**src/rtl/axi_arb_pkg.sv**
```systemverilog
// ---------------------------------------------------------------------------
// axi_arb_pkg
//   Shared types for the AXI-Lite request arbiter: scheduler state encoding,
//   bus widths and the latched request record handed to the master.
// ---------------------------------------------------------------------------
package axi_arb_pkg;

    localparam int ADDR_W = 32;
    localparam int DATA_W = 32;
    localparam int STRB_W = 4;

    typedef enum logic [1:0] {
        IDLE  = 2'd0,
        ISSUE = 2'd1,
        WAIT  = 2'd2,
        RESP  = 2'd3
    } arb_state_e;

    // One requester's transaction as captured at grant time.
    typedef struct packed {
        logic              write;
        logic [ADDR_W-1:0] addr;
        logic [DATA_W-1:0] wdata;
        logic [STRB_W-1:0] wstrb;
    } arb_req_t;

endpackage : axi_arb_pkg

```
**src/rtl/rr_pick.sv**
```systemverilog
// ---------------------------------------------------------------------------
// rr_pick
//   Combinational round-robin priority encoder. Searches req upward starting
//   at ptr, wrapping from NUM_REQ-1 back to 0, and reports the first set bit.
//
//   req    in   NUM_REQ  request vector
//   ptr    in   IDX_W    index with highest priority this round
//   grant  out  NUM_REQ  one-hot grant (all zero when nothing requested)
//   idx    out  IDX_W    binary index of the granted requester
//   any    out  1        at least one request present
// ---------------------------------------------------------------------------
module rr_pick #(
    parameter  int NUM_REQ = 2,
    localparam int IDX_W   = $clog2(NUM_REQ)
) (
    input  logic [NUM_REQ-1:0] req,
    input  logic [IDX_W-1:0]   ptr,
    output logic [NUM_REQ-1:0] grant,
    output logic [IDX_W-1:0]   idx,
    output logic               any
);

    localparam logic [IDX_W:0] NUM_L = (IDX_W+1)'(NUM_REQ);

    logic [IDX_W:0]   sum;
    logic [IDX_W-1:0] cand;

    // NOTE: every signal written here gets a default first, so no path can
    // leave a value unassigned and infer a latch.
    always_comb begin
        grant = '0;
        idx   = '0;
        any   = 1'b0;
        sum   = '0;
        cand  = '0;
        for (int i = 0; i < NUM_REQ; i++) begin
            // ptr and i are both below NUM_REQ, so one subtraction wraps.
            sum = {1'b0, ptr} + (IDX_W+1)'(i);
            if (sum >= NUM_L) begin
                sum = sum - NUM_L;
            end
            cand = sum[IDX_W-1:0];
            if (!any && req[cand]) begin
                any = 1'b1;
                idx = cand;
            end
        end
        if (any) begin
            grant[idx] = 1'b1;
        end
    end

endmodule : rr_pick

```
**src/rtl/axi_lite_req_arbiter.sv**
```systemverilog
// ---------------------------------------------------------------------------
// axi_lite_req_arbiter
//   Round-robin scheduler sharing one axi_lite_master command port between
//   NUM_REQ requesters. One transaction at a time: grant, issue a single
//   start pulse, wait for the matching response handshake (or time out),
//   then return the result to the granted requester only.
//
//   aclk, areset_n          clock, asynchronous active-low reset
//   req_valid/write         per-requester request and direction (1=write)
//   req_addr/wdata/wstrb    packed per-requester payload, requester i at [W*i +: W]
//   req_ready               one-hot acceptance pulse (ISSUE)
//   rsp_valid               one-hot completion pulse (RESP)
//   rsp_rdata, rsp_err      result, held between responses (err=1 on timeout)
//   start_read/start_write  one-cycle command pulse to the master
//   addr, data, wstrb       command payload to the master, held after issue
//   m_bvalid/m_bready       write-response handshake observed on the master
//   m_rvalid/m_rready       read-data handshake observed on the master
//   m_rdata                 master read data
//   busy                    scheduler not idle
// ---------------------------------------------------------------------------
module axi_lite_req_arbiter
    import axi_arb_pkg::*;
#(
    parameter int NUM_REQ = 2,
    parameter int TIMEOUT = 1024,
    parameter int CNT_W   = $clog2(TIMEOUT+1)
) (
    input  logic                      aclk,
    input  logic                      areset_n,
    input  logic [NUM_REQ-1:0]        req_valid,
    input  logic [NUM_REQ-1:0]        req_write,
    input  logic [NUM_REQ*ADDR_W-1:0] req_addr,
    input  logic [NUM_REQ*DATA_W-1:0] req_wdata,
    input  logic [NUM_REQ*STRB_W-1:0] req_wstrb,
    output logic [NUM_REQ-1:0]        req_ready,
    output logic [NUM_REQ-1:0]        rsp_valid,
    output logic [DATA_W-1:0]         rsp_rdata,
    output logic                      rsp_err,
    output logic                      start_read,
    output logic                      start_write,
    output logic [ADDR_W-1:0]         addr,
    output logic [DATA_W-1:0]         data,
    output logic [STRB_W-1:0]         wstrb,
    input  logic                      m_bvalid,
    input  logic                      m_bready,
    input  logic                      m_rvalid,
    input  logic                      m_rready,
    input  logic [DATA_W-1:0]         m_rdata,
    output logic                      busy
);

    localparam int               IDX_W   = $clog2(NUM_REQ);
    localparam logic [IDX_W-1:0] IDX_MAX = IDX_W'(NUM_REQ-1);
    // The counter is compared after incrementing, so RESP follows ISSUE by
    // exactly TIMEOUT cycles when no handshake arrives.
    localparam logic [CNT_W-1:0] TO_LAST = CNT_W'(TIMEOUT-1);

    arb_state_e state, state_next;

    logic [IDX_W-1:0]   rr_ptr;
    logic [IDX_W-1:0]   gnt_idx;
    logic [NUM_REQ-1:0] gnt_oh;
    arb_req_t           cur;
    logic [CNT_W-1:0]   cnt;
    logic [CNT_W-1:0]   cnt_inc;
    logic [DATA_W-1:0]  rsp_rdata_q;
    logic               rsp_err_q;

    logic [NUM_REQ-1:0] pick_grant;
    logic [IDX_W-1:0]   pick_idx;
    logic               pick_any;

    logic               wr_hs;
    logic               rd_hs;
    logic               op_done;
    logic               to_hit;

    arb_req_t           req_vec [NUM_REQ];

    // Unpack the flat request buses into one record per requester.
    for (genvar i = 0; i < NUM_REQ; i++) begin : g_unpack
        assign req_vec[i].write = req_write[i];
        assign req_vec[i].addr  = req_addr[i*ADDR_W +: ADDR_W];
        assign req_vec[i].wdata = req_wdata[i*DATA_W +: DATA_W];
        assign req_vec[i].wstrb = req_wstrb[i*STRB_W +: STRB_W];
    end

    rr_pick #(
        .NUM_REQ (NUM_REQ)
    ) u_rr_pick (
        .req   (req_valid),
        .ptr   (rr_ptr),
        .grant (pick_grant),
        .idx   (pick_idx),
        .any   (pick_any)
    );

    // Only the handshake matching the granted direction completes it.
    assign wr_hs   = m_bvalid & m_bready;
    assign rd_hs   = m_rvalid & m_rready;
    assign op_done = cur.write ? wr_hs : rd_hs;
    assign cnt_inc = cnt + CNT_W'(1);
    assign to_hit  = (cnt_inc == TO_LAST);

    // ---------------------------------------------------------------- FSM
    // NOTE: clocked state uses non-blocking assignments so every register
    // samples pre-edge values, independent of block ordering.
    always_ff @(posedge aclk or negedge areset_n) begin
        if (!areset_n) begin
            state <= IDLE;
        end else begin
            state <= state_next;
        end
    end

    always_comb begin
        state_next = state;
        unique case (state)
            IDLE:    if (pick_any) state_next = ISSUE;
            ISSUE:   state_next = WAIT;
            WAIT:    if (op_done || to_hit) state_next = RESP;
            RESP:    state_next = IDLE;
            default: state_next = IDLE;
        endcase
    end

    // ------------------------------------------------------------ datapath
    always_ff @(posedge aclk or negedge areset_n) begin
        if (!areset_n) begin
            rr_ptr      <= '0;
            gnt_idx     <= '0;
            gnt_oh      <= '0;
            cur         <= '0;
            cnt         <= '0;
            rsp_rdata_q <= '0;
            rsp_err_q   <= 1'b0;
        end else begin
            unique case (state)
                IDLE: begin
                    if (pick_any) begin
                        gnt_idx <= pick_idx;
                        gnt_oh  <= pick_grant;
                        cur     <= req_vec[pick_idx];
                    end
                end
                ISSUE: begin
                    cnt <= '0;
                end
                WAIT: begin
                    cnt <= cnt_inc;
                    // Completion takes precedence over a coincident timeout.
                    if (op_done) begin
                        rsp_rdata_q <= cur.write ? '0 : m_rdata;
                        rsp_err_q   <= 1'b0;
                    end else if (to_hit) begin
                        rsp_rdata_q <= '0;
                        rsp_err_q   <= 1'b1;
                    end
                end
                RESP: begin
                    rr_ptr <= (gnt_idx == IDX_MAX) ? '0 : gnt_idx + IDX_W'(1);
                end
                default: ;
            endcase
        end
    end

    // ------------------------------------------------------------- outputs
    // Pulses decode directly from state so reset clears them immediately.
    assign req_ready   = (state == ISSUE) ? gnt_oh : '0;
    assign rsp_valid   = (state == RESP)  ? gnt_oh : '0;
    assign start_write = (state == ISSUE) &  cur.write;
    assign start_read  = (state == ISSUE) & ~cur.write;
    assign addr        = cur.addr;
    assign data        = cur.wdata;
    assign wstrb       = cur.wstrb;
    assign rsp_rdata   = rsp_rdata_q;
    assign rsp_err     = rsp_err_q;
    assign busy        = (state != IDLE);

endmodule : axi_lite_req_arbiter

```
**config.mk**
```make
export PLATFORM = asap7
export DESIGN_NAME = axi_lite_req_arbiter
export DESIGN_NICKNAME = d
export VERILOG_FILES = /design/src/rtl/axi_arb_pkg.sv /design/src/rtl/rr_pick.sv /design/src/rtl/axi_lite_req_arbiter.sv
export SDC_FILE = /design/constraint.sdc
export NUM_CORES = 1
export LEC_CHECK = 0
export ABC_AREA = 1
export ABC_CLOCK_PERIOD_IN_PS = 917
export BUFFER_PORTS_ARGS = -buffer_cell BUFx4_ASAP7_75t_R
export CAP_MARGIN = 20
export CORE_ASPECT_RATIO = 0.9
export CORE_UTILIZATION = 50
export CORNER = WC
export CTS_BUF_LIST = BUFx4_ASAP7_75t_R
export DETAILED_ROUTE_END_ITERATION = 10
export GPL_ROUTABILITY_DRIVEN = 0
export PLACE_DENSITY = 0.85
export SLEW_MARGIN = 20
export SYNTH_ARGS = -nofsm -noshare
export SYNTH_HDL_FRONTEND = slang
export SYNTH_HIERARCHICAL = 1
export SYNTH_MINIMUM_KEEP_SIZE = 0
export SYNTH_SLANG_ARGS = --single-unit
```
**constraint.sdc**
```tcl
# times in ps, capacitances in fF
create_clock -name aclk -period 917 [get_ports aclk]
set_input_delay 45.85 -clock aclk [delete_from_list [all_inputs] [get_ports aclk]]
set_output_delay 45.85 -clock aclk [all_outputs]
set_load 5 [all_outputs]
```
## After elaboration in Yosys (flattened, before gate mapping)

Index checks and enable logic that the tools add are counted.

- Bits in registers: 119
- Bits of input ports: 178
- Output and inout port bits: 108

- $add $sub $neg: 5
- Order comparisons: 7
- Equality and inequality tests: 6
- Muxes and demuxes: 28
- Bitwise operators: 6
- Reductions and logical operators: 11

Operators by type and width:

| cell | number |
|---|---|
| two-way mux 69 bit | 3 |
| two-way mux 32 bit | 3 |
| case mux 11 bit (2 select lines) | 1 |
| two-way mux 1 bit | 15 |
| adder 11 x 1 -> 11 bit (second input constant) | 1 |
| equality test 11 x 10 -> 1 bit (second input constant) | 1 |
| two-way mux 2 bit | 4 |
| case mux 2 bit (4 select lines) | 1 |
| < comparator 1 x 2 -> 1 bit (second input constant) | 3 |
| AND reduction 2 bit | 3 |
| nonzero test 2 bit | 3 |
| AND 1 bit | 4 |
| equality test 2 bit (second input constant) | 2 |
| greater-or-equal comparator 2 bit (second input constant) | 2 |
| != test 2 bit (second input constant) | 2 |
| adder 1 x 1 -> 2 bit (second input constant) | 1 |
| equality test 2 x 1 -> 1 bit (second input constant) | 1 |
| greater-or-equal comparator 1 x 2 -> 1 bit (second input constant) | 1 |
| logical AND 1 bit | 2 |
| logical NOT 2 bit | 1 |
| NOT 1 -> 2 bit | 1 |
| subtractor 1 bit (second input constant) | 2 |
| adder 1 bit (second input constant) | 1 |
| demux 1 bit (select 1 bit) | 1 |
| other kinds (4) | 4 |

## Logic depth before layout (Yosys ltp)

Gate-level depths: netlist of the first run.

- Depth in word-level cells: 12
- Mapped depth: 11
- Mapped depth without buffers: 10

## Cells and area by module

The synthesis of the first run kept the hierarchy.

By module, submodules not included:

| module | instances | cells each | area each (um^2) | seq. area each (um^2) |
|---|---|---|---|---|
| axi_lite_req_arbiter | 1 | 812 | 99.508 | 45.111 |
| rr_pick | 1 | 7 | 0.627 | 0.000 |

## Worst setup path before layout of the first run

No wires, ideal clock.

- Path type: reg2reg
- Start point: register cnt[5]
- End point: register rsp_rdata_q[10], in the netlist rsp_rdata[10]
- Data arrival time: 414.4 ps
- Setup slack: 464.2 ps
- Stages on the path, launching flop included: 10
- Buffers on the path: 1
- Path through: DFFASRHQNx1 NOR2x2 NAND2x1 NOR2x1 NAND2x1 XOR2x2 AOI21x1 NOR2x2 BUFx12f OAI21x1

- Word-level cells in the longest chain between the ends: 4

Ends and longest elaborated chain:

| what | line | text |
|---|---|---|
| from (decl) | axi_lite_req_arbiter.sv:64 | `logic [CNT_W-1:0] cnt;` |
| from (signal assigned) | axi_lite_req_arbiter.sv:150 | `cnt <= cnt_inc;` |
| adder 11 x 1 -> 11 bit | axi_lite_req_arbiter.sv:102 | `assign cnt_inc = cnt + CNT_W'(1);` |
| equality test 11 x 10 -> 1 bit | axi_lite_req_arbiter.sv:103 | `assign to_hit = (cnt_inc == TO_LAST);` |
| nonzero test 2 bit (no line) | n/a |  |
| AND reduction 2 bit (no line) | n/a |  |
| to (signal assigned) | axi_lite_req_arbiter.sv:153 | `rsp_rdata_q <= cur.write ? '0 : m_rdata;` |
| to (decl) | axi_lite_req_arbiter.sv:66 | `logic [DATA_W-1:0] rsp_rdata_q;` |

Every way passes these cells.
A chain may end at the register's enable or synchronous reset.

## Worst setup path in the final report of the first run

- Start point: register state[0]
- End point: register rsp_rdata_q[8], in the netlist rsp_rdata[8]

- Word-level cells in the longest chain between the ends: 2

Ends and longest elaborated chain:

| what | line | text |
|---|---|---|
| from (decl) | axi_lite_req_arbiter.sv:58 | `arb_state_e state, state_next;` |
| from (signal assigned) | axi_lite_req_arbiter.sv:112 | `state <= state_next;` |
| equality test 2 bit | axi_lite_req_arbiter.sv:138 | `unique case (state)` |
| AND reduction 2 bit (no line) | n/a |  |

Every way passes these cells.

==> out/results.tsv, run 1 <==
metric	value	unit
run status	complete, no violations	
Placement Setup Slack	330	ps
Clock Pin Slew Worst Setup and Hold Paths	32	ps
pin slew with the least headroom to its limit	258	ps
total track usage	0.110	
Ys Warns	33	
Critical Path AT	673	ps
post-synth design cell area	100	um^2
syn avg cell area	0.122	um^2
Initial Util	0.510	
detailed router's first-iteration violation count	158	
M2 Routed Length	778	um
# setup viols final	0	
port bufs	285	
CP startpoint kind	flip-flop	
Nets	1354	
vias in the first global route	7285	
total congestion overflow	0	
largest vdd supply drop	0.00198	V
Distinct cells, synth	26	
share of layout cells above drive strength 1	0.378	
Layout area overhead	35.2	%
CTS root buffer	BUFx4	
Cells after DPL	1218	
Fillers	990	
crit path kind	flip-flop to flip-flop	
worst setup slack for register-to-register paths	316	ps
TritonCTS clock tree	built	
crit-path max FO	36	
Post-CTS Resized	0	
final worst slack	316	ps
R2R depth	6	
Seq/Total Area, Yosys	0.450	
Slew HR	0.193	
Clock Skew	7.29	ps
flop and latch count out of synthesis	119	
Via Count	7801	
I/O Pins	286	
first-pass GRT wire length	3660	um
routed len/inst	1.83	um
Die W	16.9	um
final wirelength	2350	um
Reg-to-Reg End	rsp_rdata[8]	
fin crit period	601	ps
H-Tree Depth	4	
core box area	196	um^2
Antenna Cells	0	
Leak Pwr	1440	nW
Setup TNS	0	ps
number of vias per cell	6.07	
CTS sink cnt	119	
final worst path period share	0.656	
DRC	0	
Die Y	15.4	um
FMAX	1660	MHz
Non-Filler Instances	1285	
WL M3	1020	um
Data required, critical path	989	ps
post-CTS setup buffer count	0	
HP Class	input pin to asynchronous set/reset pin	
post-route ant nets	0	
clock buffer depth	2	
die area	261	um^2
insertion delay of the later-clocked pin in the worst-skew pair	105	ps
largest net degree at the start of global routing	95	
Syn Inst Count	819	
Pre-Repair DR Iteration Count	4	
HPWL after DPL	1790	um
fin. max-slew vios	0	
TritonCTS Buffers	17	
Rows	49	
crit path capture type	flip-flop	
worst flop-to-flop path startpoint	state[0]	
M4 WL	422	um
hold_buf cts	37	
number of max-cap violations	0	
Fin. Hold Viols	0	
Power Density	5240	mW/mm^2
RSZ-0062 raised after global routing	false	
layout make-up:
type | count | area, um^2 | share of cell area
Inverter | 231 | 10.2 | 0.0754
Tap cell | 98 | 2.86 | 0.0211
Multi-Input combinational cell | 357 | 36.1 | 0.267
Clock inverter | 12 | 0.816 | 0.00603
Clock buffer | 18 | 1.84 | 0.0136
Sequential cell | 119 | 45.1 | 0.333
Timing Repair Buffer | 331 | 33.2 | 0.246
Tie cell | 119 | 5.21 | 0.0385
layout by cell type (no fill, tap or decap), drive strengths merged, types with 4 or more instances in the layout:
cell type,Yosys,routed
INV,231,243
TIEHI,1,119
BUF,111,349
OA211,69,69
OAI21,36,36
XOR2,5,5
NOR2,24,24
AND3,10,10
NAND3,4,4
AOI21,6,6
OR3,32,32
AO21,75,75
DFFASRHQN,119,119
AO22,5,5
NAND2,84,84
flip-flops by register name (all words and copies together), names as in the netlist, 2 cells and up:
name,flops
addr,32
data,32
cnt,11
gnt_oh,2
rsp_rdata,32
state,2
wstrb,4
per-layer routing:
| metal | GRT usage | vias to the layer above | part of all wire |
|---|---|---|---|
| M3 | 0.191 | 615 | 0.43 |
| M1 | - | 3039 | - |
| M5 | 0.0440 | 0 | 0.057 |
| M7 | 0 | - | 0 |
| M4 | 0.0795 | 142 | 0.18 |
| M6 | 0 | 0 | 0 |
| M2 | 0.233 | 4005 | 0.33 |
kinds of logic (layout without fill, tap and decap cells):
| logic type | after synthesis | after routing | synth area share |
|---|---|---|---|
| buffers and inverters | 342 | 592 | 0.189 |
| other | 1 | 119 | 0.000437 |
| xor gates and xnor gates | 5 | 5 | 0.00801 |
| and+or+nand+nor | 158 | 158 | 0.147 |
| DFF | 119 | 119 | 0.450 |
| AOI/OAI and AO/OA | 194 | 194 | 0.205 |
cell usage after synthesis:
cell	number	area [um^2]
NOR2x2	4	0.583
NAND3x1	4	0.642
BUFx6f	1	0.146
OAI21x1	36	4.20
OAI22x1	1	0.146
INVx1	227	9.93
OA211x2	69	8.05
NAND2x1	81	7.09
DFFASRHQNx1	119	45.1
OR3x1	32	2.80
NOR3x1	2	0.321
BUFx2	107	7.80
AO21x1	75	6.56
AND2x2	1	0.0875
XOR2x2	5	0.802
NOR2x1	20	1.75
AOI21x1	6	0.700
AND2x4	1	0.146
TIEHIx1	1	0.0437
INVx3	1	0.0729
BUFx12f	3	0.787
AND3x1	10	0.875
AO22x1	5	0.656
INVx2	3	0.175
AO32x1	2	0.233
NAND2x2	3	0.437
stage by stage:
step / cell area [um^2] / utilization / total power [mW] / hold slack, ps
global route: 135 / 0.689 / 0.732 / 10.2
global placement: 129 / 0.657 / 0.623 / 81.9
CTS: 135 / 0.689 / 0.711 / 14.8
floorplan: 105 / - / 0.534 / 17.6
detailed placement: 130 / 0.662 / 0.634 / 82.3
finish: 135 / 0.689 / 0.709 / 18.6
worst max-delay path by stage:
stage	start	endpoint	slack (ps)	depth (start not counted)
4_1_cts	state[0]	rsp_rdata[8]	327	6
6_report	state[0]	rsp_rdata[8]	316	6
5_1_grt	state[0]	rsp_rdata[19]	296	6
3_3_place_gp	state[0]	rsp_rdata[10]	323	5
3_5_place_dp	state[0]	rsp_rdata[13]	330	6
2_1_floorplan	cnt[5]	rsp_rdata[10]	464	9
report_power, final:
group	leakage (nW)	internal (mW)	switching, mW	total [mW]
registers	269	0.196	0.0290	0.225
logic	1130	0.182	0.226	0.409
clock network	41.0	0.0309	0.0443	0.0752
worst max-delay path: stages (launching register included):
cell	delay (ps)
DFFASRHQNx1	115
INVx1	56
NOR2x1	79
INVx2	126
NOR2x2	93
BUFx10	69
OAI21x1	22
Power figures use the tool's default switching activity.
==> run 2: changes to the inputs <==
ABC_AREA = 0   (was 1)
ABC_CLOCK_PERIOD_IN_PS = 540   (was 917)
CORE_UTILIZATION = 47   (was 50)
clock period = 540 ps   (was 917 ps; I/O delays follow)
==> run 2 against run 1 <==
  * Register-to-register slack lost 300 ps
  * Synthesized cell count shrank 5.6%
  * Core utilization grew 2.1 points
  * Critical endpoint is now rsp_rdata[17]
==> out/results.tsv, run 2 <==
metric	value	unit	change
commonest non-fill, non-tap cell in the layout	BUFx4		
share of the synthesized area in the top cell type	0.457		+0.00679
placed inst area	126	um^2	-3.2%
Synth Flop Type	DFFASRHQNx1		
pin slew with the least headroom to its limit	174	ps	-84.1 ps
adder-cell area share of the yosys netlist	0		unchanged
largest cells by area after synthesis	DFFASRHQNx1, BUFx2, AOI21x1, OA211x2, INVx1		
HPWL after DPL	1800	um	+0.84%
vias in the first global route	8401		+15%
detailed router's first-iteration violation count	123		-22%
H-Tree Depth	4		unchanged
CTS sink cnt	119		unchanged
clock buffer depth	2		unchanged
crit-path max FO	33		-8.3%
HP Class	input pin to flip-flop		
final wirelength	2740	um	+17%
crit path kind	flip-flop to flip-flop		
Slew HR	0.456		+0.263
port bufs	285		unchanged
post-route ant nets	0		unchanged
I/O Pins	286		unchanged
fin. max-slew vios	0		unchanged
fin crit period	528	ps	-73.5 ps
Rows	50		+2.0%
M2 Routed Length	826	um	+6.2%
WL M3	1330	um	+30%
largest net degree at the start of global routing	79		-17%
run status	complete, no violations		
CP startpoint kind	flip-flop		
most frequent cells in the layout	BUFx4, BUFx2, INVx1		
share of layout cells above drive strength 1	0.501		+0.123
Setup TNS	0	ps	unchanged
number of vias per cell	6.24		+2.7%
Layout area overhead	48.0	%	
CTS root buffer	BUFx4		
area leader, netlist	DFFASRHQNx1		
Simple-Gate Fraction of Synth Area	0.108		-0.0389
largest vdd supply drop	0.00305	V	+54%
TritonCTS Buffers	17		unchanged
Initial Util	0.480		-0.0298
Syn Inst Count	773		-5.6%
TritonCTS clock tree	built		
first-pass GRT wire length	4210	um	+15%
syn avg cell area	0.128	um^2	+4.4%
largest family of logic cells by synthesized area	compound AO/OA/AOI/OAI gates		
insertion delay of the later-clocked pin in the worst-skew pair	108	ps	+2 ps
xor/xnor cell area share of the yosys netlist	0.00488		-0.00313
FMAX	1900	MHz	+14%
M4 WL	452	um	+7.1%
total congestion overflow	0		unchanged
Via Count	8773		+12%
Seq/Total Area, Yosys	0.457		+0.00679
die area	272	um^2	+4.2%
top-count cell post-synth	INVx1		
Fin. Hold Viols	0		unchanged
crit path capture type	flip-flop		
RSZ-0062 raised after global routing	false		
Clock Skew	7.38	ps	+0.0876 ps
Clock Pin Slew Worst Setup and Hold Paths	32	ps	about the same
# setup viols final	0		unchanged
Leak Pwr	1590	nW	+11%
total track usage	0.122		+0.0118
DRC	0		unchanged
Distinct cells, synth	29		+12%
flop and latch count out of synthesis	119		unchanged
Power Density	8170	mW/mm^2	+56%
Ys Warns	33		unchanged
Nets	1474		+8.9%
number of max-cap violations	0		unchanged
Post-synth top cells	INVx1, DFFASRHQNx1, BUFx2, NAND2x1		
Critical Path AT	626	ps	-47 ps
core box area	206	um^2	+4.6%
Pre-Repair DR Iteration Count	4		unchanged
routed len/inst	1.95	um	+6.4%
Die Y	15.7	um	+2.1%
Data required, critical path	638	ps	-351 ps
final worst path period share	0.977		+0.322
Synth async-reset ratio	1.00		unchanged
post-synth design cell area	98.6	um^2	-1.5%
Die W	17.3	um	+2.1%
fin area	146	um^2	+7.9%
Antenna Cells	0		unchanged
Compound-Gate Fraction of Synth Area	0.228		+0.0233
Fillers	866		-13%
run 2: cell count changes after synthesis, moves of 29 or more:
cell,change
BUFx3,+29
AO21x1,-66
OAI21x1,-34
AOI21x1,+64
INVx1,-42
AO32x1,+34
run 2: worst paths after layout:
path	slack, ps	end	cells past startpoint	start
max	12	rsp_rdata[17]	5	cnt[1]
min	7	wstrb[3]	5	req_wstrb[7]
max reg2reg	12	rsp_rdata[17]	5	cnt[1]
min reg2reg	82	data[17]	1	data[17]
max in group asynchronous	398	addr[12]	6	areset_n
min in group asynchronous	17	rsp_rdata[10]	5	areset_n
run 2: cell type report:
cell class	instances	area, um^2	share of cell area
inverters	186	8.15	0.0558
clock buffers	19	1.94	0.0133
well taps	100	2.92	0.0200
flip-flops and latches	119	45.1	0.309
tie cells	119	5.21	0.0356
clock inverters	11	0.773	0.00529
multi-input cells	317	33.7	0.231
repair buffers	536	48.2	0.330
run 2: per-stage QoR:
stage / setup slack (ps) / hold slack [ps] / power, mW / utilization / instances
2_1_floorplan: 52.2 / -1.25 / 0.881 / - / 891
3_3_place_gp: 37.8 / 78.5 / 0.997 / 0.612 / 1144
3_5_place_dp: 29.9 / 78.9 / 1.01 / 0.612 / 1144
4_1_cts: 23.0 / 1.21 / 1.19 / 0.700 / 1383
5_1_grt: 5.54 / -0.00398 / 1.23 / 0.710 / 1407
6_report: 12.3 / 6.90 / 1.19 / 0.710 / 1407
run 2: worst max-delay path: stages (launching register included):
cell	delay, ps
DFFASRHQNx1	128
OR5x1	106
AND2x2	48
OR4x1	66
AO21x2	90
AO32x1	72
run 2: kinds of logic (layout without fill, tap and decap cells):
group,Yosys count,count (layout)
compound gates,195,195
xor+xnor,3,3
buf+inv,336,752
flops,119,119
other cells,1,119
simple gates,119,119
run 2: power by group:
group	switching, mW	total [mW]	internal (mW)
Sequential	0.0625	0.380	0.317
Combinational	0.370	0.681	0.309
Clock	0.0774	0.132	0.0548
Total	0.510	1.19	0.681
run 2: repair_timing:
action                                 in CTS  in global routing
setup buffers                               0                  0
endpoints found under the hold margin     180                 22
hold buffers                              209                 23
run 2: routing by layer:
metal / global-route usage / share of wire / vias up
M7: 0 / 0 / -
M6: 0 / 0 / 0
M5: 0.0462 / 0.050 / 0
M4: 0.0696 / 0.16 / 139
M3: 0.240 / 0.48 / 756
M2: 0.243 / 0.30 / 4580
M1: - / - / 3298
